File: src/rtl/mem_ctrl_pkg.sv
// rtl/mem_ctrl_pkg.sv - shared size/state codes, request record and byte helpers for mem_ctrl
package mem_ctrl_pkg;

  localparam logic [1:0] SIZE_BYTE = 2'b00;
  localparam logic [1:0] SIZE_HALF = 2'b01;
  localparam logic [1:0] SIZE_WORD = 2'b10;

  localparam logic [1:0] MC_IDLE  = 2'd0;
  localparam logic [1:0] MC_READ  = 2'd1;
  localparam logic [1:0] MC_WRITE = 2'd2;

  localparam int RAM_ADDR_WIDTH_DEF = 17;

  typedef struct packed {
    logic [31:0] addr;
    logic [31:0] data;
    logic [1:0]  size;
    logic        iswrite;
  } mem_req_t;

  // Size code 11 is treated as a word access.
  function automatic logic [2:0] size_bytes(input logic [1:0] size);
    case (size)
      SIZE_BYTE: return 3'd1;
      SIZE_HALF: return 3'd2;
      default:   return 3'd4;
    endcase
  endfunction

  function automatic logic [7:0] get_byte(input logic [31:0] w, input logic [1:0] idx);
    case (idx)
      2'd0:    return w[7:0];
      2'd1:    return w[15:8];
      2'd2:    return w[23:16];
      default: return w[31:24];
    endcase
  endfunction

  function automatic logic [31:0] put_byte(input logic [31:0] w, input logic [1:0] idx,
                                           input logic [7:0] b);
    logic [31:0] r;
    r = w;
    case (idx)
      2'd0:    r[7:0]   = b;
      2'd1:    r[15:8]  = b;
      2'd2:    r[23:16] = b;
      default: r[31:24] = b;
    endcase
    return r;
  endfunction

endpackage

File: src/rtl/mem_req_latch.sv
// rtl/mem_req_latch.sv - one-deep pending request holder for a single mem_ctrl port
module mem_req_latch
  import mem_ctrl_pkg::*;
(
  input  logic     clk,
  input  logic     rst,
  input  logic     ena,
  input  logic     flush,
  input  logic     busy,
  input  logic     take,
  input  mem_req_t req_in,
  output logic     valid,
  output mem_req_t req
);

  logic     pend;
  logic     accept;
  mem_req_t held;

  // A pulse arriving while pending or in service is dropped, unless it
  // coincides with a flush, which replaces whatever was outstanding.
  always_comb begin
    accept = ena && (flush || (!pend && !busy));
    valid  = accept || (pend && !flush);
    req    = accept ? req_in : held;
  end

  always_ff @(posedge clk or posedge rst) begin
    if (rst) begin
      pend <= 1'b0;
      held <= '0;
    end else begin
      pend <= valid && !take;
      if (accept) held <= req_in;
    end
  end

endmodule

File: src/rtl/mem_ctrl.sv
// rtl/mem_ctrl.sv - arbitrates LSQ and fetch requests onto a byte-wide RAM, one byte per cycle
module mem_ctrl
  import mem_ctrl_pkg::*;
#(
  parameter int DATA_WIDTH     = 32,
  parameter int RAM_ADDR_WIDTH = RAM_ADDR_WIDTH_DEF
) (
  input  logic                      clk,
  input  logic                      rst,
  input  logic                      in_ls_ena,
  input  logic [DATA_WIDTH-1:0]     in_ls_addr,
  input  logic [DATA_WIDTH-1:0]     in_ls_data,
  input  logic                      in_ls_iswrite,
  input  logic [1:0]                in_ls_size,
  output logic                      out_ls_ready,
  output logic [DATA_WIDTH-1:0]     out_ls_data,
  input  logic                      in_if_ena,
  input  logic [DATA_WIDTH-1:0]     in_if_addr,
  input  logic                      in_if_flush,
  output logic                      out_if_ready,
  output logic [DATA_WIDTH-1:0]     out_if_data,
  input  logic [7:0]                ram_din,
  output logic [7:0]                ram_dout,
  output logic [RAM_ADDR_WIDTH-1:0] ram_a,
  output logic                      ram_wr
);

  logic [1:0]                state;
  logic [2:0]                k;
  logic [2:0]                a_n;
  logic                      a_if;
  logic [RAM_ADDR_WIDTH-1:0] a_addr;
  logic [31:0]               a_data;
  logic [31:0]               acc;

  mem_req_t ls_in, if_in, ls_req, if_req, sel;
  logic     ls_valid, if_valid;
  logic     busy, abort, finishing, start_ls, start_if;
  logic [2:0] km1;
  logic     unused_bits;

  assign ls_in = '{addr: in_ls_addr, data: in_ls_data, size: in_ls_size, iswrite: in_ls_iswrite};
  assign if_in = '{addr: in_if_addr, data: 32'd0, size: SIZE_WORD, iswrite: 1'b0};

  mem_req_latch u_ls_latch (
    .clk    (clk),
    .rst    (rst),
    .ena    (in_ls_ena),
    .flush  (1'b0),
    .busy   (busy && !a_if),
    .take   (start_ls),
    .req_in (ls_in),
    .valid  (ls_valid),
    .req    (ls_req)
  );

  mem_req_latch u_if_latch (
    .clk    (clk),
    .rst    (rst),
    .ena    (in_if_ena),
    .flush  (in_if_flush),
    .busy   (busy && a_if),
    .take   (start_if),
    .req_in (if_in),
    .valid  (if_valid),
    .req    (if_req)
  );

  // A read spends n address cycles plus one capture cycle; the next access
  // may start on the edge that ends the last one, so there is no idle bubble.
  always_comb begin
    busy      = (state != MC_IDLE);
    abort     = (state == MC_READ) && a_if && in_if_flush;
    finishing = ((state == MC_READ) && (k == a_n) && !abort) ||
                ((state == MC_WRITE) && (k == a_n - 3'd1));
    start_ls  = ((state == MC_IDLE) || finishing) && ls_valid;
    start_if  = ((state == MC_IDLE) || finishing) && !ls_valid && if_valid;
    sel       = start_ls ? ls_req : if_req;
    km1       = k - 3'd1;
    ram_a     = '0;
    ram_wr    = 1'b0;
    ram_dout  = 8'd0;
    if (busy && (k < a_n)) begin
      ram_a = a_addr + RAM_ADDR_WIDTH'(k);
      if (state == MC_WRITE) begin
        ram_wr   = 1'b1;
        ram_dout = get_byte(a_data, k[1:0]);
      end
    end
  end

  assign unused_bits = ^{sel.addr[31:RAM_ADDR_WIDTH]};

  always_ff @(posedge clk or posedge rst) begin
    if (rst) begin
      state        <= MC_IDLE;
      k            <= 3'd0;
      a_n          <= 3'd0;
      a_if         <= 1'b0;
      a_addr       <= '0;
      a_data       <= 32'd0;
      acc          <= 32'd0;
      out_ls_ready <= 1'b0;
      out_ls_data  <= '0;
      out_if_ready <= 1'b0;
      out_if_data  <= '0;
    end else begin
      out_ls_ready <= 1'b0;
      out_ls_data  <= '0;
      out_if_ready <= 1'b0;
      out_if_data  <= '0;
      k <= busy ? k + 3'd1 : 3'd0;
      if ((state == MC_READ) && (k != 3'd0)) acc <= put_byte(acc, km1[1:0], ram_din);
      if (finishing) begin
        state <= MC_IDLE;
        k     <= 3'd0;
        if (state == MC_WRITE) begin
          out_ls_ready <= 1'b1;
        end else if (a_if) begin
          out_if_ready <= 1'b1;
          out_if_data  <= put_byte(acc, km1[1:0], ram_din);
        end else begin
          out_ls_ready <= 1'b1;
          out_ls_data  <= put_byte(acc, km1[1:0], ram_din);
        end
      end
      if (abort) begin
        state <= MC_IDLE;
        k     <= 3'd0;
      end
      if (start_ls || start_if) begin
        state  <= sel.iswrite ? MC_WRITE : MC_READ;
        k      <= 3'd0;
        a_if   <= start_if;
        a_addr <= sel.addr[RAM_ADDR_WIDTH-1:0];
        a_data <= sel.data;
        a_n    <= size_bytes(sel.size);
        acc    <= 32'd0;
      end
    end
  end

endmodule

File: config.mk
export PLATFORM = ihp-sg13g2
export DESIGN_NAME = mem_ctrl
export DESIGN_NICKNAME = d
export VERILOG_FILES = /design/src/rtl/mem_ctrl_pkg.sv /design/src/rtl/mem_req_latch.sv /design/src/rtl/mem_ctrl.sv
export SDC_FILE = /design/constraint.sdc
export NUM_CORES = 1
export LEC_CHECK = 0
export BUFFER_PORTS_ARGS = -buffer_cell sg13g2_buf_2
export CAP_MARGIN = 20
export CORE_UTILIZATION = 40
export CTS_CLUSTER_SIZE = 4
export DETAILED_ROUTE_END_ITERATION = 16
export SLEW_MARGIN = 0
export SYNTH_ARGS = -nofsm -noshare
export SYNTH_HDL_FRONTEND = slang
export SYNTH_SLANG_ARGS = --single-unit
File: constraint.sdc
create_clock -name clk -period 10.3 [get_ports clk]
set_input_delay 0 -clock clk [delete_from_list [all_inputs] [get_ports clk]]
set_output_delay 0 -clock clk [all_outputs]
set_load 0.02 [all_outputs]
==> results of run 1 <==
[state kept, by name, indices dropped and copies added (netlist names), 2 cells and up]
name,flops
u_if_latch.held,52
acc,32
state,2
a_addr,17
k,3
out_ls_data,32
a_data,32
a_n,3
out_if_data,32
u_ls_latch.held,52
[power groups by stage]
stage,logic (uW),registers (uW),clock network (uW)
finish,69.6,1370,1800
floorplan,27.6,1390,0
global route,75.8,1370,1860
CTS,70.2,1370,1810
global placement,50.3,1380,0
detailed placement,50.7,1380,0
[stage by stage]
step           area, sq um  util [%]  setup WS (ns)  power (uW)
2_1_floorplan        20900         -           5.67        1420
3_3_place_gp         22300      43.2           7.63        1430
3_5_place_dp         22300      43.2           7.56        1430
4_1_cts              28000      54.2           7.55        3250
5_1_grt              28000      54.2           7.32        3310
6_report             28000      54.2           7.59        3240
[routing by layer]
metal	track usage [%]	up-vias	wire, um
Metal1	-	4010	-
Metal2	18.1	3530	20800
Metal3	12.5	51	18300
Metal4	0	2	417
Metal5	0	-	7
[cell type report]
class / instances / area share (%)
clock inverters: 1 / 0.0259
repair buffers: 350 / 12.8
inverters: 16 / 0.311
multi-input cells: 556 / 25.5
clock buffers: 97 / 15.6
flip-flops and latches: 262 / 45.8
[worst register-to-register path: cells and delay by family (launching register included)]
kind,cells,stage delay [ns]
buf+inv,5,1.21
compound gates,3,0.72
mux,2,0.33
flops,1,0.20
simple gates,1,0.14
[timing repair]
item	in CTS	in global routing
hold endpoints to repair	197	0
hold buffers	80	0
setup endpoints to repair	0	0
[layout by cell type (no fill, tap or decap), drive strengths merged, types with 8 or more instances in the layout]
master,count
buf,367
dfrbpq,262
mux2,204
dlygate4sd3,80
nand2,78
and2,71
nor2b,42
a21oi,42
nor2,34
inv,17
xor2,13
o21ai,10
nand2b,8
nand3,8
mux4,8
xnor2,8
[kinds of logic (layout without fill, tap and decap cells)]
group,count (synthesis),after routing,synth area share [%]
AOI/OAI and AO/OA,62,62,2.89
buffers and inverters,82,464,4.38
DFF,262,262,61.5
xor gates and xnor gates,21,21,1.46
and+or+nand+nor,261,261,10.6
muxes,212,212,19.2
[how the worst max path moves through the flow]
stage                            end  slack [ns]
final                     a_data[14]        7.59
after global routing       a_data[5]        7.32
after CTS                 a_data[14]        7.55
after detailed placement  a_data[21]        7.56
after global placement    a_data[26]        7.63
after floorplan            a_addr[0]        5.67
==> results.tsv, run 1 <==
metric	value	unit
Mapped Avg Cell Area	23.2	sq um
average detailed-routed wire length per instance	30.8	um
cell chain of the critical path	buf_1 -> nand2b_1 -> o21ai_1 -> a221oi_1 -> a221oi_1 -> buf_1 -> buf_1 -> buf_1 -> buf_1 -> mux2_1 -> mux2_1	
number of antenna violations at the first check in global routing	0	
vias in the first global route	8444	
total number of vias	7593	
clock-pin slew reported for the worst setup and hold paths after clock tree synthesis	0.02	ns
cell count after placement	1104	
synthesis-stage register bit count	262	
count of cells resized by post-cts repair	0	
number of I/O pins	204	
slowest stage cell, crit path	a221oi_1	
critical path startpoint category	flop	
Die X-Extent	263	um
number of H-tree branching levels	4	
Setup CP Type	flop to flop	
worst-path fanout max	8	
final setup fails	0	
fraction of power consumed by combinational cells	2.1	%
final cell count without fillers	1282	
detail-routed via count per cell	5.92	
clock period minus worst slack	2.71	ns
Reg2Reg Launch Point	k[0]	
setup repair after global routing missed its margin	false	
final weighted congestion in routability-driven placement	0.492	
result of the run	complete, but fails checks	
total DRC errors in the routed layout	0	
number of max-fanout violations in the final report	1	
Worst Tran Pin Value	0.436	ns
HP Class	input pin to async pin	
TritonCTS clock tree	built	
critical path's top delay family	buffers and inverters	
pin count of the biggest net entering global routing	17	
maximum buffer depth of the clock tree	3	
Buffers & Inverters on Critical Path	5	
FF-to-FF setup slack	7.59	ns
most frequent cell after synthesis	dfrbpq_1	
Post-Synthesis Cell Area	20900	sq um
WL final	39500	um
Commonest cells post-synth	dfrbpq_1 (262), mux2_1 (203), nand2_1 (78)	
Fmax achieved	369	MHz
ranking of synthesized cells by area	dfrbpq_1 (61%), mux2_1 (18%), and2_1 (3.1%)	
relative contribution of the clock network to total power	55.6	%
latest clock arrival within the worst-skew pair	0.41	ns
pwr/cell area	116	nW/um^2
final-layout setup total negative slack	0	ns
capturing element type of the critical path	flop	
tap cell instance count	0	
Psw	482	uW
Syn Inst Count	900	
worst slew slack as a fraction of its limit	82.6	%
proportion of synthesized chip area in sequential cells	61.5	%
final hold violation count	0	
die height	263	um
fraction of final layout cells sized beyond drive strength 1	21.3	%
# nets final	1381	
# clock sinks	262	
period utilisation layout	26.3	%
area of the multi-input gates	7130	sq um
Antenna Cells	0	
Overflow after GRT	0	
Leak	1.77	uW
wire length of the first global-routing pass	61000	um
filler cell count	2537	
count of synthesis-stage warnings from yosys	1	
Clock Root Buffer	buf_8	
core area	51700	sq um
failing checks	max-fanout violations	
Worst Skew	0.0368	ns
TritonRoute pass-1 iters	4	
iteration-0 DRC count of the detailed router	307	
maxcap violations	0	
number of cells on the worst reg-to-reg path	11	
Storage cell area	12800	sq um
count of different cell masters after synthesis	32	
data arrival time of the critical path	2.98	ns
Max IR drop VDD	5320	uV
die area	69400	sq um
Crit path depth	11	
slowest cell delay on critical path	0.39	ns
overall routing resource usage	7.53	%
critical path launch point	k[0]	
clock buffer count from CTS	83	
count of antenna-violating nets left after detailed routing	0	
post-synth top area share	61.5	%
required time worst endpoint	10.57	ns
reg-to-reg endpoint	a_data[14]	
cell repeated most along the worst path	buf_1	
max-slew violation total from the final report	0	
number of buffers added on ports	173	
synthesis-to-layout area growth	34.2	%
post-CTS repair timing setup buffer count	0	
HPWL after detailed placement	27700	um
power share of the sequential group	42.2	%
predominant post-synthesis flop cell	dfrbpq_1	
internal power summed over all cells	2760	uW
switching share of power	14.9	%
total number of placement rows	60	
synthesized net count	1012	
Worst Hold Slack	0.00991	ns
starting density of the core	40.4	%
library cell occupying the most area in the post-synthesis netlist	dfrbpq_1	
Power figures use the tool's default switching activity.
==> inputs of run 2 (changes only) <==
==> constraint.sdc (replaced) <==
create_clock -name clk -period 2.3 [get_ports clk]
set_input_delay 0 -clock clk [delete_from_list [all_inputs] [get_ports clk]]
set_output_delay 0 -clock clk [all_outputs]
set_load 0.02 [all_outputs]
==> results.tsv, run 2 (same netlist as run 1, synthesis figures left out) <==
metric	value	unit	change
die area	69400	sq um	unchanged
leading cell types in the layout, fill and taps excluded	dfrbpq_1 (262), mux2_1 (203), buf_2 (180), buf_1 (105), buf_16 (96)		
final hold violation count	0		unchanged
wire length of the first global-routing pass	60500	um	-0.79%
synthesis-to-layout area growth	35.1	%	
number of I/O pins	204		unchanged
Worst Skew	0.00888	ns	-0.0279 ns
sum of internal, switching and leakage power	14500	uW	+350%
slowest cell delay on critical path	0.34	ns	-0.05 ns
Die X-Extent	263	um	unchanged
tap cell instance count	0		unchanged
starting density of the core	40.4	%	unchanged
detail-routed via count per cell	5.82		-1.7%
pwr/cell area	514	nW/um^2	+340%
fraction of final layout cells sized beyond drive strength 1	21.9	%	+0.57 points
worst slew slack as a fraction of its limit	83.7	%	+1.1 points
final setup fails	0		unchanged
vias in the first global route	8440		-0.047%
post-route Metal2 wirelength	21000	um	+0.83%
overall routing resource usage	7.57	%	+0.040 points
latest clock arrival within the worst-skew pair	0.39	ns	-0.02 ns
Setup CP Type	flop to output pin		
total DRC errors in the routed layout	0		unchanged
Leak	1.76	uW	-0.60%
clock-pin slew reported for the worst setup and hold paths after clock tree synthesis	0.02	ns	about the same
# nets final	1398		+1.2%
period utilisation layout	87.2	%	
number of H-tree branching levels	4		unchanged
clock period minus worst slack	2.01	ns	
die height	263	um	unchanged
maxcap violations	0		unchanged
slowest stage cell, crit path	nor3_1		
core area	51700	sq um	unchanged
total number of vias	7565		-0.37%
Fmax achieved	499	MHz	
max-slew violation total from the final report	0		unchanged
final weighted congestion in routability-driven placement	0.488		-0.81%
failing checks	max-fanout violations		
Clock Root Buffer	buf_8		
largest registers in the final layout	u_if_latch.held: 52 flops, u_ls_latch.held: 52 flops		
WL final	39900	um	+0.98%
maximum buffer depth of the clock tree	3		unchanged
most common library cell in the layout ignoring fill and taps	dfrbpq_1		
TritonRoute pass-1 iters	4		unchanged
worst-path fanout max	6		-2
number of max-fanout violations in the final report	1		unchanged
Max IR drop VDD	4000	uV	-25%
final-layout setup total negative slack	0	ns	unchanged
critical path startpoint category	flop		
sum of Metal4 wire segment lengths after detailed routing	603	um	+45%
number of buffers added on ports	173		unchanged
average detailed-routed wire length per instance	30.7	um	-0.34%
Worst Tran Pin Value	0.409	ns	-0.0274 ns
# clock sinks	262		unchanged
HP Class	input pin to async pin		
required time worst endpoint	2.30	ns	-8.27 ns
data arrival time of the critical path	2.01	ns	-0.97 ns
cell chain of the critical path	buf_1 -> a21o_1 -> a221oi_1 -> nor3_1 -> nand3_1 -> xor2_1 -> nor2_1 -> buf_2		
iteration-0 DRC count of the detailed router	299		-2.6%
result of the run	complete, but fails checks		
Overflow after GRT	0		unchanged
setup repair after global routing missed its margin	false		
clock buffer count from CTS	83		unchanged
total number of placement rows	60		unchanged
HPWL after detailed placement	28300	um	+2.4%
WL Metal3	18300	um	+0.21%
count of antenna-violating nets left after detailed routing	0		unchanged
number of antenna violations at the first check in global routing	0		unchanged
TritonCTS clock tree	built		
capturing element type of the critical path	output pin		
count of cells resized by post-cts repair	0		unchanged
Antenna Cells	0		unchanged
pin count of the biggest net entering global routing	17		unchanged
FF-to-FF setup slack	0.39	ns	-7.20 ns
-- run 2: what timing repair did --
item | in CTS | in global routing
setup endpoints to repair | 0 | 2
setup buffers | 0 | 2
hold buffers | 79 | 0
endpoints found under the hold margin | 196 | 0
-- run 2: path summary, 6_finish.rpt --
| kind | startpoint | endpoint | depth (start not counted) |
|---|---|---|---|
| max in group asynchronous | rst | out_ls_data[29] | 6 |
| setup / recovery | k[0] | ram_a[8] | 8 |
| hold reg to reg | u_if_latch.held[29] | u_if_latch.held[29] | 1 |
| setup reg to reg | k[0] | acc[29] | 8 |
| min in group clk | in_ls_ena | u_ls_latch.pend | 4 |
| hold / removal | rst | u_ls_latch.held[34] | 3 |
-- run 2: cell type report --
class / count / area [sq um]
fill: 2544 / 23500
sequential: 262 / 12800
multi-input combinational: 556 / 7130
clock buffer: 97 / 4380
timing repair buffer: 367 / 3760
inverter: 16 / 92.5
clock inverter: 1 / 7.26
-- run 2: layer usage --
layer	global-route usage, %	part of all wire, %
Metal5	0	0
Metal4	0.137	1.5
Metal2	18.4	53
Metal3	12.4	46
-- run 2: power breakdown --
| part | internal [uW] | switching [uW] | total [uW] |
|---|---|---|---|
| Clock | 6060 | 1980 | 8040 |
| Combinational | 171 | 141 | 312 |
| Sequential | 6120 | 7.26 | 6130 |
-- run 2: stage by stage --
stage	setup slack (ns)	util (%)	hold WS, ns	area [sq um]	instances
after floorplan	0.739	-	0.129	20900	900
after global placement	0.445	43.5	0.209	22500	1120
after detailed placement	0.371	43.5	0.208	22500	1120
after CTS	0.0119	54.5	0.0331	28200	1297
after global routing	0.0534	54.5	0.0465	28200	1299
final	0.295	54.5	0.0456	28200	1299
-- run 2: worst max-delay path, delay by kind of cell, from the launching register on --
family / cells / cell delay [ns]
AO/OA/AOI/OAI: 2 / 0.31
flip-flops: 1 / 0.23
XOR/XNOR: 1 / 0.12
buffers and inverters: 2 / 0.32
AND/OR/NAND/NOR: 3 / 0.63
==> inputs of run 3 (changes only) <==
--- a/config.mk
+++ b/config.mk
@@ -13,4 +13,5 @@
 export SLEW_MARGIN = 0
 export SYNTH_ARGS = -nofsm -noshare
 export SYNTH_HDL_FRONTEND = slang
+export SYNTH_HIERARCHICAL = 1
 export SYNTH_SLANG_ARGS = --single-unit
==> results.tsv, run 3 <==
metric	value	unit	change
final setup fails	0		unchanged
HPWL after detailed placement	31400	um	+11%
final-layout setup total negative slack	0	ns	unchanged
maxcap violations	0		unchanged
Antenna Cells	0		unchanged
failing checks	max-fanout violations		
pin count of the biggest net entering global routing	17		unchanged
core area	52500	sq um	+1.5%
most common library cell in the layout ignoring fill and taps	dfrbpq_1		
iteration-0 DRC count of the detailed router	402		+34%
worst-path fanout max	7		+1
Worst Hold Slack	0.178	ns	+0.133 ns
total number of vias	8716		+15%
critical path startpoint category	flop		
Setup Slack @ Placement	0.425	ns	+0.0544 ns
clock-pin slew reported for the worst setup and hold paths after clock tree synthesis	0.02	ns	about the same
WL final	44200	um	+11%
final weighted congestion in routability-driven placement	0.544		+11%
synthesis-to-layout area growth	34.7	%	
post-CTS repair timing setup buffer count	0		unchanged
capturing element type of the critical path	output pin		
Hold Path Cell Cnt	3		
FF-to-FF setup slack	0.40	ns	about the same
average detailed-routed wire length per instance	30.2	um	-1.6%
# clock sinks	262		unchanged
Max IR drop VDD	14600	uV	+270%
HP Class	input pin to flop		
count of antenna-violating nets left after detailed routing	0		unchanged
max-slew violation total from the final report	0		unchanged
number of cells on the worst reg-to-reg path	9		+1
busiest grt layer	Metal2		
pwr/cell area	711	nW/um^2	+39%
setup repair after global routing missed its margin	false		
Clock Root Buffer	buf_8		
Setup CP Type	flop to output pin		
worst slew slack as a fraction of its limit	82.9	%	-0.77 points
total DRC errors in the routed layout	0		unchanged
tap cell instance count	0		unchanged
maximum buffer depth of the clock tree	3		unchanged
TritonCTS clock tree	built		
latest clock arrival within the worst-skew pair	0.39	ns	about the same
leading cell types in the layout, fill and taps excluded	dfrbpq_1 (262), buf_2 (178), buf_1 (129), mux2_1 (125), nand3_1 (120)		
Mapped Avg Cell Area	21.0	sq um	-9.3%
post-layout utilization of the core	55.2	%	+0.67 points
clock buffer count from CTS	83		unchanged
number of antenna violations at the first check in global routing	0		unchanged
# nets final	1562		+12%
Worst Tran Pin Value	0.428	ns	+0.0192 ns
number of max-fanout violations in the final report	1		unchanged
Fmax achieved	491	MHz	-1.5%
clock period minus worst slack	2.03	ns	+0.0295 ns
Metal2 track demand over resource	19.8	%	+1.5 points
largest registers in the final layout	u_if_latch/held: 52 flops, u_ls_latch/held: 52 flops		
slowest cell delay on critical path	0.29	ns	-0.05 ns
reg-to-reg endpoint	u_if_latch/pend		
critical path launch point	k[0]		
detail-routed via count per cell	5.96		+2.3%
Syn Inst Count	1022		+14%
number of buffers added on ports	173		unchanged
number of I/O pins	204		unchanged
overall routing resource usage	8.11	%	+0.54 points
final hold violation count	0		unchanged
Leak	1.76	uW	about the same
number of H-tree branching levels	4		unchanged
Reg2Reg Launch Point	k[1]		
required time worst endpoint	2.30	ns	about the same
grt Metal4 use	0.0420	%	-0.095 points
Endpoint, Worst Hold	u_if_latch/held[41]		
Overflow after GRT	0		unchanged
cell count after placement	1282		+14%
total number of placement rows	60		unchanged
Post-Synthesis Cell Area	21500	sq um	+3.0%
Die X-Extent	267	um	+1.3%
launch point of the worst hold path	in_if_addr[6]		
slowest stage cell, crit path	nor4_2		
final setup slack of the worst path	0.265	ns	-0.0295 ns
data arrival time of the critical path	2.03	ns	+0.02 ns
result of the run	complete, but fails checks		
TritonRoute pass-1 iters	4		unchanged
vias in the first global route	9537		+13%
die height	267	um	+1.3%
cell repeated most along the worst path	buf_1		
period utilisation layout	88.5	%	+1.3 points
starting density of the core	41.0	%	+0.60 points
cell chain of the critical path	buf_1 -> buf_1 -> a21o_1 -> a221oi_1 -> nor4_2 -> nand4_1 -> xor2_1 -> nor2_1 -> buf_2		
fraction of final layout cells sized beyond drive strength 1	20.4	%	-1.4 points
Worst Skew	0.0130	ns	+0.00416 ns
count of synthesis-stage warnings from yosys	5		+4
wire length of the first global-routing pass	68200	um	+13%
die area	71200	sq um	+2.6%
final cell count without fillers	1463		+13%
Metal3 routing resource usage after global routing	13.2	%	+0.86 points
run 3: cell count changes in the layout (fill, tap and decap cells not counted), moves of 15 or more:
cell / change
a22oi_1: +15
buf_1: +24
mux2_1: -78
nand3_1: +112
nor2b_1: -28
o21ai_1: +48
tielo: +37
run 3: worst max path at each step:
stage | to | slack [ns] | depth (start not counted)
after floorplan | a_addr[0] | 0.74 | 1
after global placement | a_addr[2] | 0.45 | 10
after detailed placement | a_addr[2] | 0.43 | 9
after CTS | ram_a[16] | 0.23 | 9
after global routing | ram_a[16] | 0.07 | 9
final | ram_a[16] | 0.27 | 9
run 3: what timing repair did:
action,in CTS,in global routing
resized for setup,0,0
hold endpoints to repair,221,0
hold buffers,83,0
run 3: per-layer routing:
| layer | routed length [um] | vias up |
|---|---|---|
| Metal5 | 0 | - |
| Metal4 | 674 | 0 |
| Metal3 | 19900 | 100 |
| Metal2 | 23600 | 4069 |
| Metal1 | - | 4547 |
run 3: area by class of cell:
cell class	instances	area [sq um]
fill	2603	23500
sequential	262	12800
multi-input combinational	648	7410
clock buffer	97	4380
timing repair buffer	391	3920
tie	38	276
inverter	26	143
clock inverter	1	7.26
run 3: power breakdown:
group          internal (uW)  switching, uW
clock                   6060           2020
combinational           1870           2150
sequential              8050            451
total                  16000           4620
run 3: worst max-delay path: cells and delay by family, from the launching register on:
kind                      cells  cell delay, ns
DFF                           1            0.22
buffers and inverters         3            0.45
xor gates and xnor gates      1            0.13
AOI/OAI and AO/OA             2            0.27
and+or+nand+nor               3            0.56
run 3: metrics by stage:
step	total power, uW	instance area, sq um
after floorplan	11400	21800
after global placement	12300	23200
after detailed placement	12400	23200
after CTS	20700	29000
after global routing	21300	29000
final	20600	29000
